<file path="src/rtl/irq_encoder_8to3.sv">
// irq_encoder_8to3: registered 8-to-3 priority request encoder with valid/ack handshake.
//   clk, rst_n : clock, asynchronous active-low reset
//   G          : active-low present enable (sampled in IDLE only)
//   req_n[7:0] : active-low asynchronous requests, req_n[7] is code 0
//   ack        : consumer accepts the presented code while valid
//   C, B, A    : registered code, C is the MSB
//   valid      : code is presented and awaiting ack
//   any_n      : registered, low while any request is pending
//   pend[7:0]  : pending requests, same bit order as req_n
//   ovf        : sticky, an edge arrived on an already pending line
module irq_encoder_8to3 #(
   parameter int SYNC_STAGES = 2
) (
   input  logic       clk,
   input  logic       rst_n,
   input  logic       G,
   input  logic [7:0] req_n,
   input  logic       ack,
   output logic       C,
   output logic       B,
   output logic       A,
   output logic       valid,
   output logic       any_n,
   output logic [7:0] pend,
   output logic       ovf
);
   typedef enum logic {IDLE, PRESENT} state_t;
   localparam logic [2:0] ARM = 3'(SYNC_STAGES + 1);
   state_t state_q, state_d;
   logic [SYNC_STAGES-1:0][7:0] sync_q;
   logic [7:0] prev_q, pend_q, pend_d, fell, clr;
   logic [2:0] code_q, code_d, top_code, flush_q;
   logic       ovf_q, ovf_d, any_n_q, armed;
   // Synchronizer and prev flops reset high so the lines read idle after reset.
   always_ff @(posedge clk or negedge rst_n)
      if (!rst_n) begin
         sync_q <= '1;
         prev_q <= '1;
      end else begin
         sync_q <= {sync_q[SYNC_STAGES-2:0], req_n};
         prev_q <= sync_q[SYNC_STAGES-1];
      end
   // Edges stay masked until the post-reset idle-high values have flushed
   // through sync and prev, so a line held low across reset does not re-fire.
   always_ff @(posedge clk or negedge rst_n)
      if (!rst_n) flush_q <= '0;
      else        flush_q <= armed ? flush_q : flush_q + 3'd1;
   assign armed = flush_q == ARM;
   assign fell  = armed ? (~sync_q[SYNC_STAGES-1] & prev_q) : '0;
   assign clr   = (state_q == PRESENT && ack) ? (8'h80 >> code_q) : '0;
   // Set wins over clear on the same bit.
   assign pend_d = (pend_q & ~clr) | fell;
   assign ovf_d  = ovf_q | (|(fell & pend_q & ~clr));
   // Highest index wins, which is the lowest code.
   always_comb begin
      top_code = '0;
      for (int i = 0; i < 8; i++)
         if (pend_q[i]) top_code = 3'(7 - i);
   end
   always_comb begin
      state_d = state_q;
      code_d  = code_q;
      if (state_q == IDLE) begin
         state_d = (!G && |pend_q) ? PRESENT : IDLE;
         code_d  = (!G && |pend_q) ? top_code : code_q;
      end else begin
         state_d = ack ? IDLE : PRESENT;
      end
   end
   always_ff @(posedge clk or negedge rst_n)
      if (!rst_n) begin
         state_q <= IDLE;
         code_q  <= '0;
         pend_q  <= '0;
         ovf_q   <= 1'b0;
         any_n_q <= 1'b1;
      end else begin
         state_q <= state_d;
         code_q  <= code_d;
         pend_q  <= pend_d;
         ovf_q   <= ovf_d;
         any_n_q <= ~|pend_q;
      end
   assign {C, B, A} = code_q;
   assign valid     = state_q == PRESENT;
   assign any_n     = any_n_q;
   assign pend      = pend_q;
   assign ovf       = ovf_q;
endmodule

</file>
<file path="config.mk">
export PLATFORM = ihp-sg13g2
export DESIGN_NAME = irq_encoder_8to3
export DESIGN_NICKNAME = d
export VERILOG_FILES = /design/src/rtl/irq_encoder_8to3.sv
export SDC_FILE = /design/constraint.sdc
export NUM_CORES = 1
export LEC_CHECK = 0
export BUFFER_PORTS_ARGS = -buffer_cell sg13g2_buf_2
export CORE_UTILIZATION = 44
export CTS_CLUSTER_DIAMETER = 120
export DETAILED_ROUTE_END_ITERATION = 7
export PLACE_DENSITY_LB_ADDON = 0.2
export SLEW_MARGIN = 20
export SYNTH_ARGS = -nofsm -noshare
export SYNTH_HDL_FRONTEND = slang
export SYNTH_SLANG_ARGS = --single-unit
</file>
<file path="constraint.sdc">
create_clock -name clk -period 2.25 [get_ports clk]
set_clock_uncertainty 0.05 [all_clocks]
set_input_delay 0.225 -clock clk [delete_from_list [all_inputs] [get_ports clk]]
set_output_delay 0.225 -clock clk [all_outputs]
set_load 0.005 [all_outputs]
</file>
<file path="ihp-sg13g2_excerpts/config.mk">
# Excerpt of ihp-sg13g2/config.mk
# The design's config.mk overrides what is set with ?=.
export DONT_USE_CELLS += \
sg13g2_lgcp_1 \
sg13g2_sighold \
sg13g2_slgcp_1 \
sg13g2_dfrbp_2
export MIN_ROUTING_LAYER    ?= Metal2
export MAX_ROUTING_LAYER    ?= Metal5
</file>
<file path="ihp-sg13g2_excerpts/tech.lef">
# Excerpt of ihp-sg13g2/lef/sg13g2_tech.lef
LAYER Metal1
  TYPE ROUTING ;
  DIRECTION HORIZONTAL ;
  PITCH 0.42 ;
  WIDTH 0.16 ;
END Metal1
LAYER Metal2
  TYPE ROUTING ;
  DIRECTION VERTICAL ;
  PITCH 0.48 ;
  WIDTH 0.20 ;
END Metal2
LAYER Metal3
  TYPE ROUTING ;
  DIRECTION HORIZONTAL ;
  PITCH 0.42 ;
  WIDTH 0.20 ;
END Metal3
LAYER Metal4
  TYPE ROUTING ;
  DIRECTION VERTICAL ;
  PITCH 0.48 ;
  WIDTH 0.20 ;
END Metal4
LAYER Metal5
  TYPE ROUTING ;
  DIRECTION HORIZONTAL ;
  PITCH 0.42 ;
  WIDTH 0.20 ;
END Metal5
# Excerpt of ihp-sg13g2/lef/sg13g2_stdcell.lef
SITE CoreSite
  CLASS CORE ;
  SIZE 0.48 BY 3.78 ;
END CoreSite
</file>
<file path="ihp-sg13g2_excerpts/setRC.tcl">
# Excerpt of ihp-sg13g2/setRC.tcl
# kohm/um and pF/um, for estimates until the routed wires are extracted.
set_layer_rc -layer Metal2 -resistance 2.53519E-03 -capacitance 1.69121E-04
set_layer_rc -layer Metal3 -resistance 1.54329E-03 -capacitance 1.82832E-04
set_layer_rc -layer Metal4 -resistance 6.31424E-04 -capacitance 1.66454E-04
set_layer_rc -layer Metal5 -resistance 6.84051E-04 -capacitance 8.57431E-05
set_wire_rc -signal -resistance 2.07259E-03 -capacitance 1.73072E-04
set_wire_rc -clock -resistance 2.48603E-03 -capacitance 1.44812E-04
</file>
<file path="ihp-sg13g2_excerpts/cells.lib">
/* Excerpt of the cell library that the flow read, with its values unchanged. Cells: for some kinds
   of gate, the type with the most total area after synthesis of the first run. It also covers part
   of the worst setup path after layout of the first run. Some of that path's arcs have their delay
   table, with only the index points near the path's slews and loads. Other cells, attributes and
   tables are omitted. */
/* ihp-sg13g2/lib/sg13g2_stdcell_typ_1p20V_25C.lib */
library (sg13g2_stdcell_typ_1p20V_25C) {
  delay_model : table_lookup;
  capacitive_load_unit (1,pf);
  leakage_power_unit : "1pW";
  time_unit : "1ns";
  voltage_unit : "1V";
  nom_temperature : 25;
  nom_voltage : 1.2;
  operating_conditions (sg13g2_stdcell_typ_1p20V_25C) {
    process : 1;
    temperature : 25;
    voltage : 1.2;
  }
  lu_table_template (TIMING_DELAY_7x7ds1) {
    variable_1 : input_net_transition;
    variable_2 : total_output_net_capacitance;
  }
  cell (sg13g2_and4_1) {
    area : 14.5152;
    pin (X) {
      direction : "output";
      function : "(A*B*C*D)";
      max_capacitance : 0.3;
      timing () {
        related_pin : "B";
        timing_sense : positive_unate;
        timing_type : combinational;
        cell_fall (TIMING_DELAY_7x7ds1) {
          index_1 ("0.0186, 0.0966, 0.174");
          index_2 ("0.001, 0.0234");
          values ( \
            "0.069027, 0.126704", \
            "0.106531, 0.165229", \
            "0.131452, 0.191854" \
          );
        }
      }
    }
    pin (A) {
      direction : "input";
      capacitance : 0.00236977;
    }
    pin (B) {
      direction : "input";
      capacitance : 0.00249579;
    }
    pin (C) {
      direction : "input";
      capacitance : 0.00249119;
    }
    pin (D) {
      direction : "input";
      capacitance : 0.00249915;
    }
  }
  cell (sg13g2_buf_1) {
    area : 7.2576;
    pin (X) {
      direction : "output";
      function : "A";
      max_capacitance : 0.3;
      timing () {
        related_pin : "A";
        timing_sense : positive_unate;
        timing_type : combinational;
        cell_fall (TIMING_DELAY_7x7ds1) {
          index_1 ("0.174, 0.3294, 0.6408");
          index_2 ("0.039, 0.0648, 0.108");
          values ( \
            "0.198522, 0.256115, 0.352066", \
            "0.229552, 0.287209, 0.383192", \
            "0.27227, 0.32979, 0.425438" \
          );
        }
      }
    }
    pin (A) {
      direction : "input";
      capacitance : 0.00226339;
    }
  }
  cell (sg13g2_dfrbpq_1) {
    area : 48.9888;
    cell_leakage_power : 510.516;
    pin (Q) {
      direction : "output";
      function : "IQ";
      max_capacitance : 0.3;
    }
    pin (CLK) {
      direction : "input";
      capacitance : 0.00276968;
    }
    pin (D) {
      direction : "input";
      capacitance : 0.00141962;
    }
    pin (RESET_B) {
      direction : "input";
      capacitance : 0.00508666;
    }
    ff (IQ,IQN) {
      clear : "RESET_B'";
      clocked_on : "CLK";
      next_state : "D";
    }
  }
  cell (sg13g2_inv_1) {
    area : 5.4432;
    cell_leakage_power : 63.0032;
    pin (Y) {
      direction : "output";
      function : "!(A)";
      max_capacitance : 0.3;
    }
    pin (A) {
      direction : "input";
      capacitance : 0.00286745;
    }
  }
  cell (sg13g2_nand2b_1) {
    area : 9.072;
    cell_leakage_power : 128.618;
    pin (Y) {
      direction : "output";
      function : "!(!A_N*B)";
      max_capacitance : 0.3;
    }
    pin (A_N) {
      direction : "input";
      capacitance : 0.00224218;
    }
    pin (B) {
      direction : "input";
      capacitance : 0.00302537;
    }
  }
  cell (sg13g2_nand3b_1) {
    area : 12.7008;
    pin (Y) {
      direction : "output";
      function : "!(!A_N*B*C)";
      max_capacitance : 0.3;
      timing () {
        related_pin : "B";
        timing_sense : negative_unate;
        timing_type : combinational;
        cell_fall (TIMING_DELAY_7x7ds1) {
          index_1 ("0.0186, 0.0966");
          index_2 ("0.001, 0.0234, 0.039");
          values ( \
            "0.0562315, 0.19242, 0.285745", \
            "0.0810279, 0.225939, 0.319727" \
          );
        }
      }
    }
    pin (A_N) {
      direction : "input";
      capacitance : 0.00222256;
    }
    pin (B) {
      direction : "input";
      capacitance : 0.00297309;
    }
    pin (C) {
      direction : "input";
      capacitance : 0.00298984;
    }
  }
  cell (sg13g2_nor2_1) {
    area : 7.2576;
    cell_leakage_power : 82.9235;
    pin (Y) {
      direction : "output";
      function : "!(A+B)";
      max_capacitance : 0.3;
    }
    pin (A) {
      direction : "input";
      capacitance : 0.00304068;
    }
    pin (B) {
      direction : "input";
      capacitance : 0.00291906;
    }
  }
  cell (sg13g2_nor3_1) {
    area : 9.072;
    pin (Y) {
      direction : "output";
      function : "!(A+B+C)";
      max_capacitance : 0.3;
      timing () {
        related_pin : "C";
        timing_sense : negative_unate;
        timing_type : combinational;
        cell_rise (TIMING_DELAY_7x7ds1) {
          index_1 ("0.0186, 0.0966, 0.174");
          index_2 ("0.001, 0.0234");
          values ( \
            "0.05497, 0.255903", \
            "0.079928, 0.28532", \
            "0.0963977, 0.315647" \
          );
        }
      }
    }
    pin (A) {
      direction : "input";
      capacitance : 0.00301098;
    }
    pin (B) {
      direction : "input";
      capacitance : 0.00302226;
    }
    pin (C) {
      direction : "input";
      capacitance : 0.00289876;
    }
  }
  cell (sg13g2_o21ai_1) {
    area : 9.072;
    cell_leakage_power : 126.64;
    pin (Y) {
      direction : "output";
      function : "!((A1+A2)*B1)";
      max_capacitance : 0.3;
    }
    pin (A1) {
      direction : "input";
      capacitance : 0.00337155;
    }
    pin (A2) {
      direction : "input";
      capacitance : 0.0033406;
    }
    pin (B1) {
      direction : "input";
      capacitance : 0.00320963;
    }
  }
}
</file>
After elaboration in Yosys (flattened, before gate mapping)
Index checks and enable logic that the tools add are counted.
{ "totals": {"word_cells": 41, "out_inout_bits": 14, "reg_bits": 41, "input_bits": 12} }
{ "op_classes": {"eq_ne": 1, "n_addsub": 1, "bitwise": 9, "mux": 13, "shift": 1, "n_reduce_logical": 7} }
{ "ops": {"columns": ["op", "n"], "rows": [
  ["$and 8x8->8", 4],
  ["$mux 3", 8],
  ["$mux 8", 2],
  ["$not 8->8", 2],
  ["$reduce_or 8->1", 2],
  ["$or 8x8->8", 1],
  ["$shr 8x3->8 const A", 1],
  ["$add 3x1->3 const B", 1],
  ["$eq 3x2->1 const B", 1],
  ["$mux 1", 3],
  ["$logic_and 1x1->1", 2],
  ["$logic_not 1->1", 2],
  ["$reduce_and 2->1", 1],
  ["$not 1->1", 1],
  ["$or 1x1->1", 1]
]} }

Depth between registers and ports, before layout
Gate-level depths: netlist of the first run.
{ "depth": {"ltp_word": 8, "ltp_mapped": 6, "ltp_nobuf": 5} }

Worst setup path before layout of the first run
OpenSTA, ideal clock, no wires.
{ "synth_path": {"path_type": "input port to flip-flop", "start": "input port ack", "end": "register ovf_q, in the netlist ovf", "path_stages": 5, "n_path_buf": 0, "setup_time_ns": 0.122, "required_time_ns": 2.078, "slack_ns": 1.306, "t_arrival_ns": 0.772, "cell_sequence": "and3_1 > nand3b_1 > and4_1 > nor4_2 > o21ai_1"} }
{ "synth_via": {"elab_chain_len": 6} }
{ "synth_lines": {"columns": ["item", "line", "text"], "rows": [
  ["start, declared", "18", "input logic ack,"],
  ["$logic_and 1x1->1", "50", "assign clr = (state_q == PRESENT && ack) ? (8'h80 >> code_q) : '0;"],
  ["$mux 8", "50", null],
  ["$not 8->8", "53", "assign ovf_d = ovf_q | (|(fell & pend_q & ~clr));"],
  ["$and 8x8->8", "53", null],
  ["$reduce_or 8->1", "53", null],
  ["$or 1x1->1", "53", null],
  ["via ovf_d", "33", "logic ovf_q, ovf_d, any_n_q, armed;"],
  ["end signal, assigned", "81", "ovf_q <= ovf_d;"],
  ["end, declared", "33", null]
]} }
The timed path passes the listed nets, and every way through them passes these cells.
A chain may end at the register's enable or synchronous reset.

Worst setup path after layout of the first run
{ "layout_path": {"start": "register flush_q[0]", "end": "register ovf_q, in the netlist ovf"} }
{ "layout_via": {"elab_chain_len": 6} }
{ "layout_lines": {"columns": ["item", "line", "text"], "rows": [
  ["start, declared", "32", "logic [2:0] code_q, code_d, top_code, flush_q;"],
  ["start signal, assigned", "47", "else flush_q <= armed ? flush_q : flush_q + 3'd1;"],
  ["$eq 3x2->1", "48", "assign armed = flush_q == ARM;"],
  ["$mux 8", "49", "assign fell = armed ? (~sync_q[SYNC_STAGES-1] & prev_q) : '0;"],
  ["$and 8x8->8 (2 in a row)", "53", null],
  ["$reduce_or 8->1", "53", null],
  ["$or 1x1->1", "53", null],
  ["via ovf_d", "33", null]
]} }
The timed path passes the listed nets, and every way through them passes these cells.

Use of the excerpt's cells after synthesis of the first run
{ "synth_cells_by_type": {"columns": ["cell_type", "n", "total_area_um2"], "rows": [
  ["dfrbpq_1", 41, 2008.5],
  ["o21ai_1", 12, 108.9],
  ["inv_1", 18, 98.0],
  ["nand2b_1", 10, 90.7],
  ["nand3b_1", 4, 50.8],
  ["nor2_1", 7, 50.8],
  ["nor3_1", 5, 45.4],
  ["and4_1", 3, 43.5],
  ["types not in the excerpt (14)", 31, 335.7],
  ["total", 131, 2832.3]
]} }

Worst setup path after layout of the first run, arc by arc
Loads are pin plus wire capacitance. Wire resistance can move a delay away from a plain table lookup.
{ "layout_launch": {"path_type": "flip-flop to flip-flop", "launch_clk_at_ns": 0.2155} }
{ "layout_arcs": {"columns": ["cell_type", "arc", "edges", "input_wire_delay_ns", "input_transition_ns", "load_pF", "arc_delay_ns"], "rows": [
  ["dfrbpq_1", "CLK -> Q", "rise -> rise", 0.0000, 0.0398, 0.0209, 0.2244],
  ["nand3b_1", "B -> Y", "rise -> fall", 0.0003, 0.0921, 0.0256, 0.2366],
  ["buf_1", "A -> X", "fall -> fall", 0.0005, 0.2295, 0.0438, 0.2196],
  ["nor3_1", "C -> Y", "fall -> rise", 0.0011, 0.1415, 0.0079, 0.1548],
  ["nand3_1", "C -> Y", "rise -> fall", 0.0001, 0.1459, 0.0042, 0.1147],
  ["and4_1", "B -> X", "fall -> fall", 0.0000, 0.0723, 0.0038, 0.1020],
  ["o21ai_1", "B1 -> Y", "fall -> rise", 0.0000, 0.0263, 0.0033, 0.0368]
]} }
{ "layout_path_end": {"t_arrival_ns": 1.3066, "required_time_ns": 2.2864, "slack_ns": 0.9799} }

==> results of run 1 <==
-- cell type report --
type	count	area, um^2
timing repair buffer	32	277.6
sequential	41	2009
clock buffer	9	130.6
fill	346	2760
inverter	18	97.98
clock inverter	7	38.10
multi-input combinational	71	711.2
-- stage by stage --
step / worst slack (ns) / utilization [%]
5_1_grt: 0.8652 / 54.19
6_report: 0.9799 / 54.19
4_1_cts: 0.9674 / 54.19
3_5_place_dp: 0.9797 / 51.39
2_1_floorplan: 1.306 / -
3_3_place_gp: 0.9891 / 51.39
-- layout by cell type (no fill, tap or decap), types with 2 or more instances in the layout --
cell,n
dfrbpq_1,41
inv_1,25
buf_2,25
o21ai_1,12
nand2b_1,10
nand2_1,9
buf_4,9
nor2_1,7
buf_1,7
nor3_1,5
a21oi_1,5
nand3b_1,4
nand3_1,3
and4_1,3
nor2b_1,2
or2_1,2
nor4_2,2
-- cell families (layout without fill, tap and decap cells) --
logic type             after synthesis  after routing  synth area share [%]
AND/OR/NAND/NOR                     51             51                 17.87
flip-flops                          41             41                 70.92
buffers and inverters               19             66                 3.972
AO/OA/AOI/OAI                       18             18                 5.894
multiplexers                         2              2                 1.345
-- final timing paths --
kind	slack (ns)	cells after the start	start	endpoint
worst max-delay path	0.98	6	flush_q[0]$_DFFE_PN0N_	ovf$_DFF_PN0_
worst min-delay path	0.05	2	req_n[2]	sync_q[2]$_DFF_PN1_
worst max register to register	0.98	6	flush_q[0]$_DFFE_PN0N_	ovf$_DFF_PN0_
worst min register to register	0.15	0	sync_q[5]$_DFF_PN1_	sync_q[13]$_DFF_PN1_
max in group asynchronous	1.35	4	rst_n	pend[4]$_DFF_PN0_
min in group asynchronous	0.15	1	rst_n	sync_q[7]$_DFF_PN1_
-- layer usage --
metal	global-route usage, %	wire length, um
Metal2	10.49	2035
Metal3	7.571	1831
Metal4	0	47
Metal5	0	0
-- flip-flops by register name, summed over array words and instances (netlist names) --
name and count:
flush_q 3, sync_q 16, any_n 1, ovf 1, prev_q 8, valid 1
pend 8, code_q 3
-- power by group --
part,internal (mW),total (mW),switching (mW)
Sequential,1.01,1.04,0.0355
Combinational,0.0593,0.107,0.0477
Clock,0.156,0.314,0.158
Total,1.22,1.46,0.241
-- worst max-delay path, cell delays in order, from the launching register on --
cell and delay [ns]:
dfrbpq_1 0.22, nand3b_1 0.24, buf_1 0.22, nor3_1 0.15, nand3_1 0.11, and4_1 0.10, o21ai_1 0.04
==> results.sh, run 1 <==
export IMPL_status="completed"
export IMPL_drc=0
export IMPL_via_per_inst=5.612
export IMPL_worstMarginPinSlew_ns=0.2620
export IMPL_wl_per_cell_um=21.99
export IMPL_yosysSeqAreaShare_pct=70.92
export IMPL_drtAntennaViolNets=0
export IMPL_dr_pass1_iters=4
export IMPL_cp_end_kind="register"
export IMPL_dp_final_hpwl_um=3079
export IMPL_fin_crit_sh_pct=56.45
export IMPL_place_congestion=0.5089
export IMPL_yosys_top_cells_count="dfrbpq_1, inv_1, o21ai_1, nand2b_1, nand2_1"
export IMPL_areaGrowthSynthToFinish_pct=15.25
export IMPL_startpoint_type="register"
export IMPL_grt_pass1_vias=1065
export IMPL_grt_start_max_net_pins=9
export IMPL_clock_path_buffers=2
export IMPL_clkSlewWorstSetupHoldPaths_ns=0.04
export IMPL_fin_hold_ws_ns=0.05445
export IMPL_final_cell_area_mm2=0.003264
export IMPL_cp_max_fo=8
export IMPL_drv_cap=0
export IMPL_dieArea_mm2=0.01328
export IMPL_track_usage_pct=4.427
export IMPL_grt_setup_unrepaired="false"
export IMPL_cts_hold_buf=0
export IMPL_dpl_cell_count=162
export IMPL_antenna_cells=0
export IMPL_path_class="register to register"
export IMPL_nets=185
export IMPL_grt_overflow=0
export IMPL_start_util_pct=47.02
export IMPL_cp_required_ns=2.29
export IMPL_cts_sinks=41
export IMPL_cts_tree="built"
export IMPL_ys_flop_type="dfrbpq_1"
export IMPL_cts_resized=0
export IMPL_io_pins=26
export IMPL_core_mm2=0.006024
export IMPL_h_tree_depth=3
export IMPL_syn_inst=131
export IMPL_powerDensity_mw_per_mm2=448.0
export IMPL_total_leakage_power_nw=186.8
export IMPL_yosys_warnings=1
export IMPL_finalWirelength_um=3914
export IMPL_cts_setup_buffers=0
export IMPL_min_path_type="input port to register"
export IMPL_synth_area_top_cells="dfrbpq_1, o21ai_1, inv_1"
export IMPL_die_w_um=115.2
export IMPL_setup_violations=0
export IMPL_numCtsBuffers=9
export IMPL_crit_arrival_ns=1.31
export IMPL_syn_num_nets=143
export IMPL_final_max_slew_viol_count=0
export IMPL_syn_avg_cell_area_um2=21.62
export IMPL_post_dp_cell_area_mm2=0.003095
export IMPL_drv_fanout=0
export IMPL_tap_cell_count=0
export IMPL_rows=20
export IMPL_max_slew_margin_rel_pct=89.55
export IMPL_min_period_ns=1.270
export IMPL_ir_drop_mv=3.687
export IMPL_antenna_found_initial=0
export IMPL_fmax_mhz=787.3
export IMPL_io_buffers=25
export IMPL_clock_latency_ns=0.22
export IMPL_ys_types=22
export IMPL_synth_top_area_share_pct=70.92
export IMPL_drive_gt1_share_pct=21.35
export IMPL_final_hold_violation_count=0
export IMPL_ys_seq_elements=41
export IMPL_post_synth_top_count_cell="dfrbpq_1"
export IMPL_root_buffer="buf_4"
export IMPL_synth_top_area_cell="dfrbpq_1"
export IMPL_vias=999
export IMPL_p_total_mw=1.462
export IMPL_synth_area_mm2=0.002832
export IMPL_instances_no_fill=178
export IMPL_dieHeight_um=115.2
export IMPL_grt_pass1_wl_um=6444
export IMPL_tns_ns=0
export IMPL_first_iter_violations=46
No activity file was read; power rests on OpenSTA's default activity.
==> run 2, diff against run 1 <==
--- a/config.mk
+++ b/config.mk
@@ -5,6 +5,7 @@
 export SDC_FILE = /design/constraint.sdc
 export NUM_CORES = 1
 export LEC_CHECK = 0
+export ABC_AREA = 1
 export BUFFER_PORTS_ARGS = -buffer_cell sg13g2_buf_2
 export CORE_UTILIZATION = 44
 export CTS_CLUSTER_DIAMETER = 120
==> constraint.sdc (replaced) <==
create_clock -name clk -period 1.1 [get_ports clk]
set_clock_uncertainty 0.05 [all_clocks]
set_input_delay 0.11 -clock clk [delete_from_list [all_inputs] [get_ports clk]]
set_output_delay 0.11 -clock clk [all_outputs]
set_load 0.005 [all_outputs]
==> run 2 against run 1 <==
Register-to-register slack got worse by 0.85 ns; wire length rose by 2.8%; global-route usage rose by 0.21 points; non-clock buffer count rose by 15; total power rose by 100%; worst setup slack got worse by 0.88 ns; largest cell class unchanged; highest routed layer unchanged.
==> results.sh, run 2 <==
export IMPL_fmax_mhz=996.9
export IMPL_layout_common_cells="dfrbpq_1, inv_1, buf_2"
export IMPL_crit_arrival_ns=1.06
export IMPL_synth_top_area_cell="dfrbpq_1"
export IMPL_cp_end_kind="register"
export IMPL_final_cell_area_mm2=0.003516
export IMPL_ys_flop_type="dfrbpq_1"
export IMPL_track_usage_pct=4.640
export IMPL_final_max_slew_viol_count=0
export IMPL_yosys_top_cells_count="dfrbpq_1, inv_1, nand2_1, nor2_1, a21oi_1"
export IMPL_drc=0
export IMPL_multi_input_area_um2=680.4
export IMPL_regArea_mm2=0.002009
export IMPL_start_util_pct=47.34
export IMPL_dr_pass1_iters=4
export IMPL_powerDensity_mw_per_mm2=845.8
export IMPL_crit_end="ovf$_DFF_PN0_"
export IMPL_nets=217
export IMPL_setup_violations=0
export IMPL_worstMarginPinSlew_ns=0.2113
export IMPL_startpoint_type="input port"
export IMPL_dpl_cell_count=184
export IMPL_grt_pass1_wl_um=6782
export IMPL_clock_latency_ns=0.23
export IMPL_io_pins=26
export IMPL_drv_cap=0
export IMPL_die_w_um=115.7
export IMPL_root_buffer="buf_4"
export IMPL_reg2reg_to="ovf$_DFF_PN0_"
export IMPL_min_period_ns=1.003
export IMPL_route_metal4_wl_um=42
export IMPL_wl_metal3_um=1776
export IMPL_dp_final_hpwl_um=3141
export IMPL_vias=1062
export IMPL_largest_register_ffs=16
export IMPL_final_hold_violation_count=0
export IMPL_tap_cell_count=0
export IMPL_cp_startpoint="ack"
export IMPL_h_tree_depth=3
export IMPL_clkSlewWorstSetupHoldPaths_ns=0.05
export IMPL_drv_fanout=0
export IMPL_ys_seq_elements=41
export IMPL_fillers=313
export IMPL_grt_start_max_net_pins=9
export IMPL_grt_overflow=0
export IMPL_yosys_warnings=1
export IMPL_path_class="input port to register"
export IMPL_drtAntennaViolNets=0
export IMPL_place_congestion=0.4912
export IMPL_core_mm2=0.006060
export IMPL_synth_area_top_cells="dfrbpq_1, inv_1, nand2_1"
export IMPL_cp_max_fo=4
export IMPL_total_leakage_power_nw=182.3
export IMPL_post_synth_top_count_cell="dfrbpq_1"
export IMPL_instances_no_fill=210
export IMPL_cts_sinks=41
export IMPL_cts_resized=0
export IMPL_regMostFlops="sync_q"
export IMPL_areaGrowthSynthToFinish_pct=22.58
export IMPL_first_iter_violations=52
export IMPL_io_buffers=25
export IMPL_wl_per_cell_um=19.17
export IMPL_drive_gt1_share_pct=22.86
export IMPL_ir_drop_mv=6.170
export IMPL_synth_top_area_share_pct=70.02
export IMPL_finalWirelength_um=4025
export IMPL_syn_num_nets=160
export IMPL_max_slew_margin_rel_pct=91.57
export IMPL_numCtsBuffers=9
export IMPL_tns_ns=0
export IMPL_min_path_type="input port to asynchronous set/reset pin"
export IMPL_r2r_cells=7
export IMPL_clock_path_buffers=2
export IMPL_post_dp_cell_area_mm2=0.003186
export IMPL_r2r_start="flush_q[0]$_DFFE_PN0N_"
export IMPL_antenna_found_initial=0
export IMPL_syn_inst=148
export IMPL_cts_tree="built"
export IMPL_cp_required_ns=1.16
export IMPL_r2r_setup_slack_ns=0.13
export IMPL_syn_avg_cell_area_um2=19.38
export IMPL_drt_metal2_wl_um=2206
export IMPL_grt_pass1_vias=1134
export IMPL_dieArea_mm2=0.01340
export IMPL_ys_types=19
export IMPL_synth_area_mm2=0.002869
export IMPL_antenna_cells=0
export IMPL_layout_commonest_cell="dfrbpq_1"
export IMPL_fin_crit_sh_pct=91.19
export IMPL_post_route_util_pct=58.02
export IMPL_yosysSeqAreaShare_pct=70.02
export IMPL_dieHeight_um=115.7
export IMPL_status="completed"
export IMPL_via_per_inst=5.057
export IMPL_rows=20
run 2: changes by cell type in the layout (fill, tap and decap cells not counted), moves of 3 or more:
cell           change
buf_1              +3
inv_1             +11
nor2_1             +5
or2_1              +3
dlygate4sd3_1      +9
nor2_2             +3
o21ai_1            -6
nand2b_1           -8
and4_1             -3
nand2_2            +3
nand2_1           +10
run 2: final cells by class:
class                   count  share of cell area, %
repair buffers             47                  14.04
clock inverters             7                  1.084
multi-input cells          76                  19.35
inverters                  30                  4.696
clock buffers               9                  3.715
flip-flops and latches     41                  57.12
run 2: logic make-up (layout without fill, tap and decap cells):
family | Yosys count | in the layout | synth area share, %
compound gates | 16 | 16 | 5.440
buf+inv | 31 | 93 | 6.262
flops | 41 | 41 | 70.02
simple gates | 60 | 60 | 18.28
run 2: worst min-delay path by stage:
stage | startpoint | end | slack, ns
floorplan | req_n[0] | sync_q[0]$_DFF_PN1_ | 0.11
global placement | sync_q[3]$_DFF_PN1_ | sync_q[11]$_DFF_PN1_ | 0.13
detailed placement | sync_q[0]$_DFF_PN1_ | sync_q[8]$_DFF_PN1_ | 0.13
CTS | rst_n | sync_q[7]$_DFF_PN1_ | 0.06
global route | rst_n | sync_q[7]$_DFF_PN1_ | 0.04
finish | rst_n | sync_q[7]$_DFF_PN1_ | 0.06
run 2: power breakdown:
part	internal [mW]	switching, mW	total (mW)
clock network	0.319	0.330	0.649
registers	2.04	0.0406	2.08
logic	0.124	0.117	0.241
total	2.49	0.487	2.97
run 2: through the flow:
stage                     power [mW]  hold WS [ns]  worst slack (ns)
after floorplan                2.212        0.1108            0.2907
after global placement         2.326        0.1342            0.1250
after detailed placement       2.333        0.1348           0.08382
after CTS                      3.008       0.05729           0.07364
after global routing           3.112       0.04463         -0.008046
final                          2.974       0.05977           0.09691
run 2: critical path: stages:
cell and delay, ns:
dlygate4sd3_1 0.34, buf_2 0.08, nand2_2 0.07, nor2b_2 0.09, nand2_1 0.10, nand3_1 0.06
nand2_1 0.06, nor2_1 0.08, nand3_1 0.07
run 2: timing repair:
item,CTS,global route
endpoints found under the hold margin,9,0
setup buffers,0,1
hold buffers,9,0
endpoints found under the setup margin,0,1
run 2: layer usage:
metal   part of all wire (%)  vias up  track usage [%]
Metal5                     0        -                0
Metal4                   1.0        0                0
Metal3                    44       10            7.176
Metal2                    55      443            12.01
Metal1                     -      609                -
==> run 3, diff against run 2 <==
--- a/config.mk
+++ b/config.mk
@@ -6,10 +6,10 @@
 export NUM_CORES = 1
 export LEC_CHECK = 0
 export ABC_AREA = 1
-export BUFFER_PORTS_ARGS = -buffer_cell sg13g2_buf_2
-export CORE_UTILIZATION = 44
+export CORE_UTILIZATION = 53
 export CTS_CLUSTER_DIAMETER = 120
 export DETAILED_ROUTE_END_ITERATION = 7
+export DONT_BUFFER_PORTS = 1
 export PLACE_DENSITY_LB_ADDON = 0.2
 export SLEW_MARGIN = 20
 export SYNTH_ARGS = -nofsm -noshare
==> run 3 against run 2 <==
The flow now finishes with violations (max-fanout violations); flip-flop and latch count stayed put; final cell count fell by 17%; critical endpoint unchanged; clock power down 2%; worst setup slack improved by 0.037 ns; register-to-register slack about the same; sequential power about the same; die area decreased by 12%; highest routed layer unchanged; non-clock buffer count decreased by 35; via count down 8.7%; worst hold slack got worse by 0.019 ns.
==> results.sh, run 3 (synthesized netlist as in run 2, its figures left out) <==
export IMPL_final_cell_area_mm2=0.003237
export IMPL_r2r_start="valid$_DFF_PN0_"
export IMPL_path_cells="nand2_2 > nor2b_2 > nand2_1 > nand3_1 > nand2_1 > nor2_1 > nand3_1"
export IMPL_core_mm2=0.005240
export IMPL_crit_arrival_ns=1.01
export IMPL_root_buffer="buf_4"
export IMPL_drive_gt1_share_pct=12.57
export IMPL_largest_register_ffs=16
export IMPL_worstMarginPinSlew_ns=0.1555
export IMPL_rows=19
export IMPL_total_leakage_power_nw=144.6
export IMPL_first_iter_violations=75
export IMPL_clkSlewWorstSetupHoldPaths_ns=0.05
export IMPL_nets=182
export IMPL_drtAntennaViolNets=0
export IMPL_dieArea_mm2=0.01179
export IMPL_h_tree_depth=3
export IMPL_cp_max_fo=4
export IMPL_worst_slack_ns=0.1338
export IMPL_cts_tree="built"
export IMPL_start_util_pct=54.74
export IMPL_slowest_delay_ns=0.23
export IMPL_dieHeight_um=108.6
export IMPL_drv_cap=0
export IMPL_grt_overflow=0
export IMPL_worstPathBufferInverterCount=0
export IMPL_antenna_cells=0
export IMPL_track_usage_pct=4.969
export IMPL_p_total_mw=2.911
export IMPL_r2r_setup_slack_ns=0.13
export IMPL_clock_latency_ns=0.22
export IMPL_whs_endpoint="code_q[2]$_DFFE_PN0P_"
export IMPL_grt_pass1_wl_um=6386
export IMPL_max_slew_margin_rel_pct=93.80
export IMPL_io_pins=26
export IMPL_r2r_cells=7
export IMPL_min_from="G"
export IMPL_finalWirelength_um=3652
export IMPL_fin_hold_ws_ns=0.04101
export IMPL_areaGrowthSynthToFinish_pct=12.84
export IMPL_path_class="register to register"
export IMPL_reg2reg_to="ovf$_DFF_PN0_"
export IMPL_clock_path_buffers=2
export IMPL_ir_drop_mv=5.370
export IMPL_cp_top_family="simple AND/OR/NAND/NOR gates"
export IMPL_setup_violations=0
export IMPL_layout_commonest_cell="dfrbpq_1"
export IMPL_powerDensity_mw_per_mm2=899.4
export IMPL_grt_start_max_net_pins=42
export IMPL_min_path_type="input port to register"
export IMPL_tns_ns=0
export IMPL_post_route_util_pct=61.77
export IMPL_grt_setup_unrepaired="false"
export IMPL_drc=0
export IMPL_layout_common_cells="dfrbpq_1, inv_1, nand2_1"
export IMPL_violations="max-fanout violations"
export IMPL_vias=970
export IMPL_min_period_ns=0.9662
export IMPL_cp_depth=7
export IMPL_grt_pass1_vias=1024
export IMPL_startpoint_type="register"
export IMPL_tap_cell_count=0
export IMPL_fmax_mhz=1035
export IMPL_io_buffers=0
export IMPL_dr_pass1_iters=4
export IMPL_cp_startpoint="valid$_DFF_PN0_"
export IMPL_via_per_inst=5.543
export IMPL_cts_sinks=41
export IMPL_wl_per_cell_um=20.87
export IMPL_final_hold_violation_count=0
export IMPL_post_dp_cell_area_mm2=0.002861
export IMPL_dp_final_hpwl_um=2544
export IMPL_drv_fanout=1
export IMPL_min_path_cells=3
export IMPL_instances_no_fill=175
export IMPL_status="finished, violations left"
export IMPL_place_congestion=0.5046
export IMPL_cp_required_ns=1.14
export IMPL_dpl_cell_count=148
export IMPL_fin_crit_sh_pct=87.84
export IMPL_cpMaxStageDelayCell="dfrbpq_1"
export IMPL_cts_resized=0
export IMPL_pre_cts_slack_ns=0.005232
export IMPL_numCtsBuffers=9
export IMPL_regMostFlops="sync_q"
export IMPL_die_w_um=108.6
export IMPL_antenna_found_initial=0
export IMPL_final_max_slew_viol_count=0
export IMPL_cp_end_kind="register"
## run 3: changes by cell type in the layout (fill, tap and decap cells not counted)
cell    previous run  this run
buf_2             26         0
buf_1             10         1
buf_16             0         1
buf_8              1         0
## run 3: cell type report
type / instances / area [um^2]
multi-input combinational: 76 / 680.4
fill: 265 / 2003
clock buffer: 9 / 130.6
timing repair buffer: 12 / 214.1
inverter: 30 / 165.1
clock inverter: 7 / 38.10
sequential: 41 / 2009
## run 3: tightest hold or removal path, stage by stage
cell	delay, ns
nand2b_1	0.06
nor2_1	0.04
a21oi_1	0.04
## run 3: routing by layer
metal	up-vias	wire (um)	track usage, %
Metal3	14	1560	7.816
Metal5	-	0	0
Metal1	534	-	-
Metal4	0	123	0.1220
Metal2	422	1969	12.60
## run 3: worst max-delay path by stage
stage | end | slack (ns)
floorplan | ovf$_DFF_PN0_ | 0.29
CTS | ovf$_DFF_PN0_ | 0.0004
global route | ovf$_DFF_PN0_ | 0.02
global placement | ovf$_DFF_PN0_ | 0.09
detailed placement | ovf$_DFF_PN0_ | 0.005
finish | ovf$_DFF_PN0_ | 0.13
## run 3: report_power, final
part | switching (mW) | total (mW) | internal, mW
sequential | 0.0504 | 2.09 | 2.04
clock | 0.318 | 0.637 | 0.319
combinational | 0.0938 | 0.179 | 0.0853
## run 3: repair_timing
| action | CTS | global route |
|---|---|---|
| setup buffers | 0 | 1 |
| endpoints found under the hold margin | 50 | 41 |
| hold buffers | 9 | 1 |
| setup endpoints to repair | 0 | 2 |
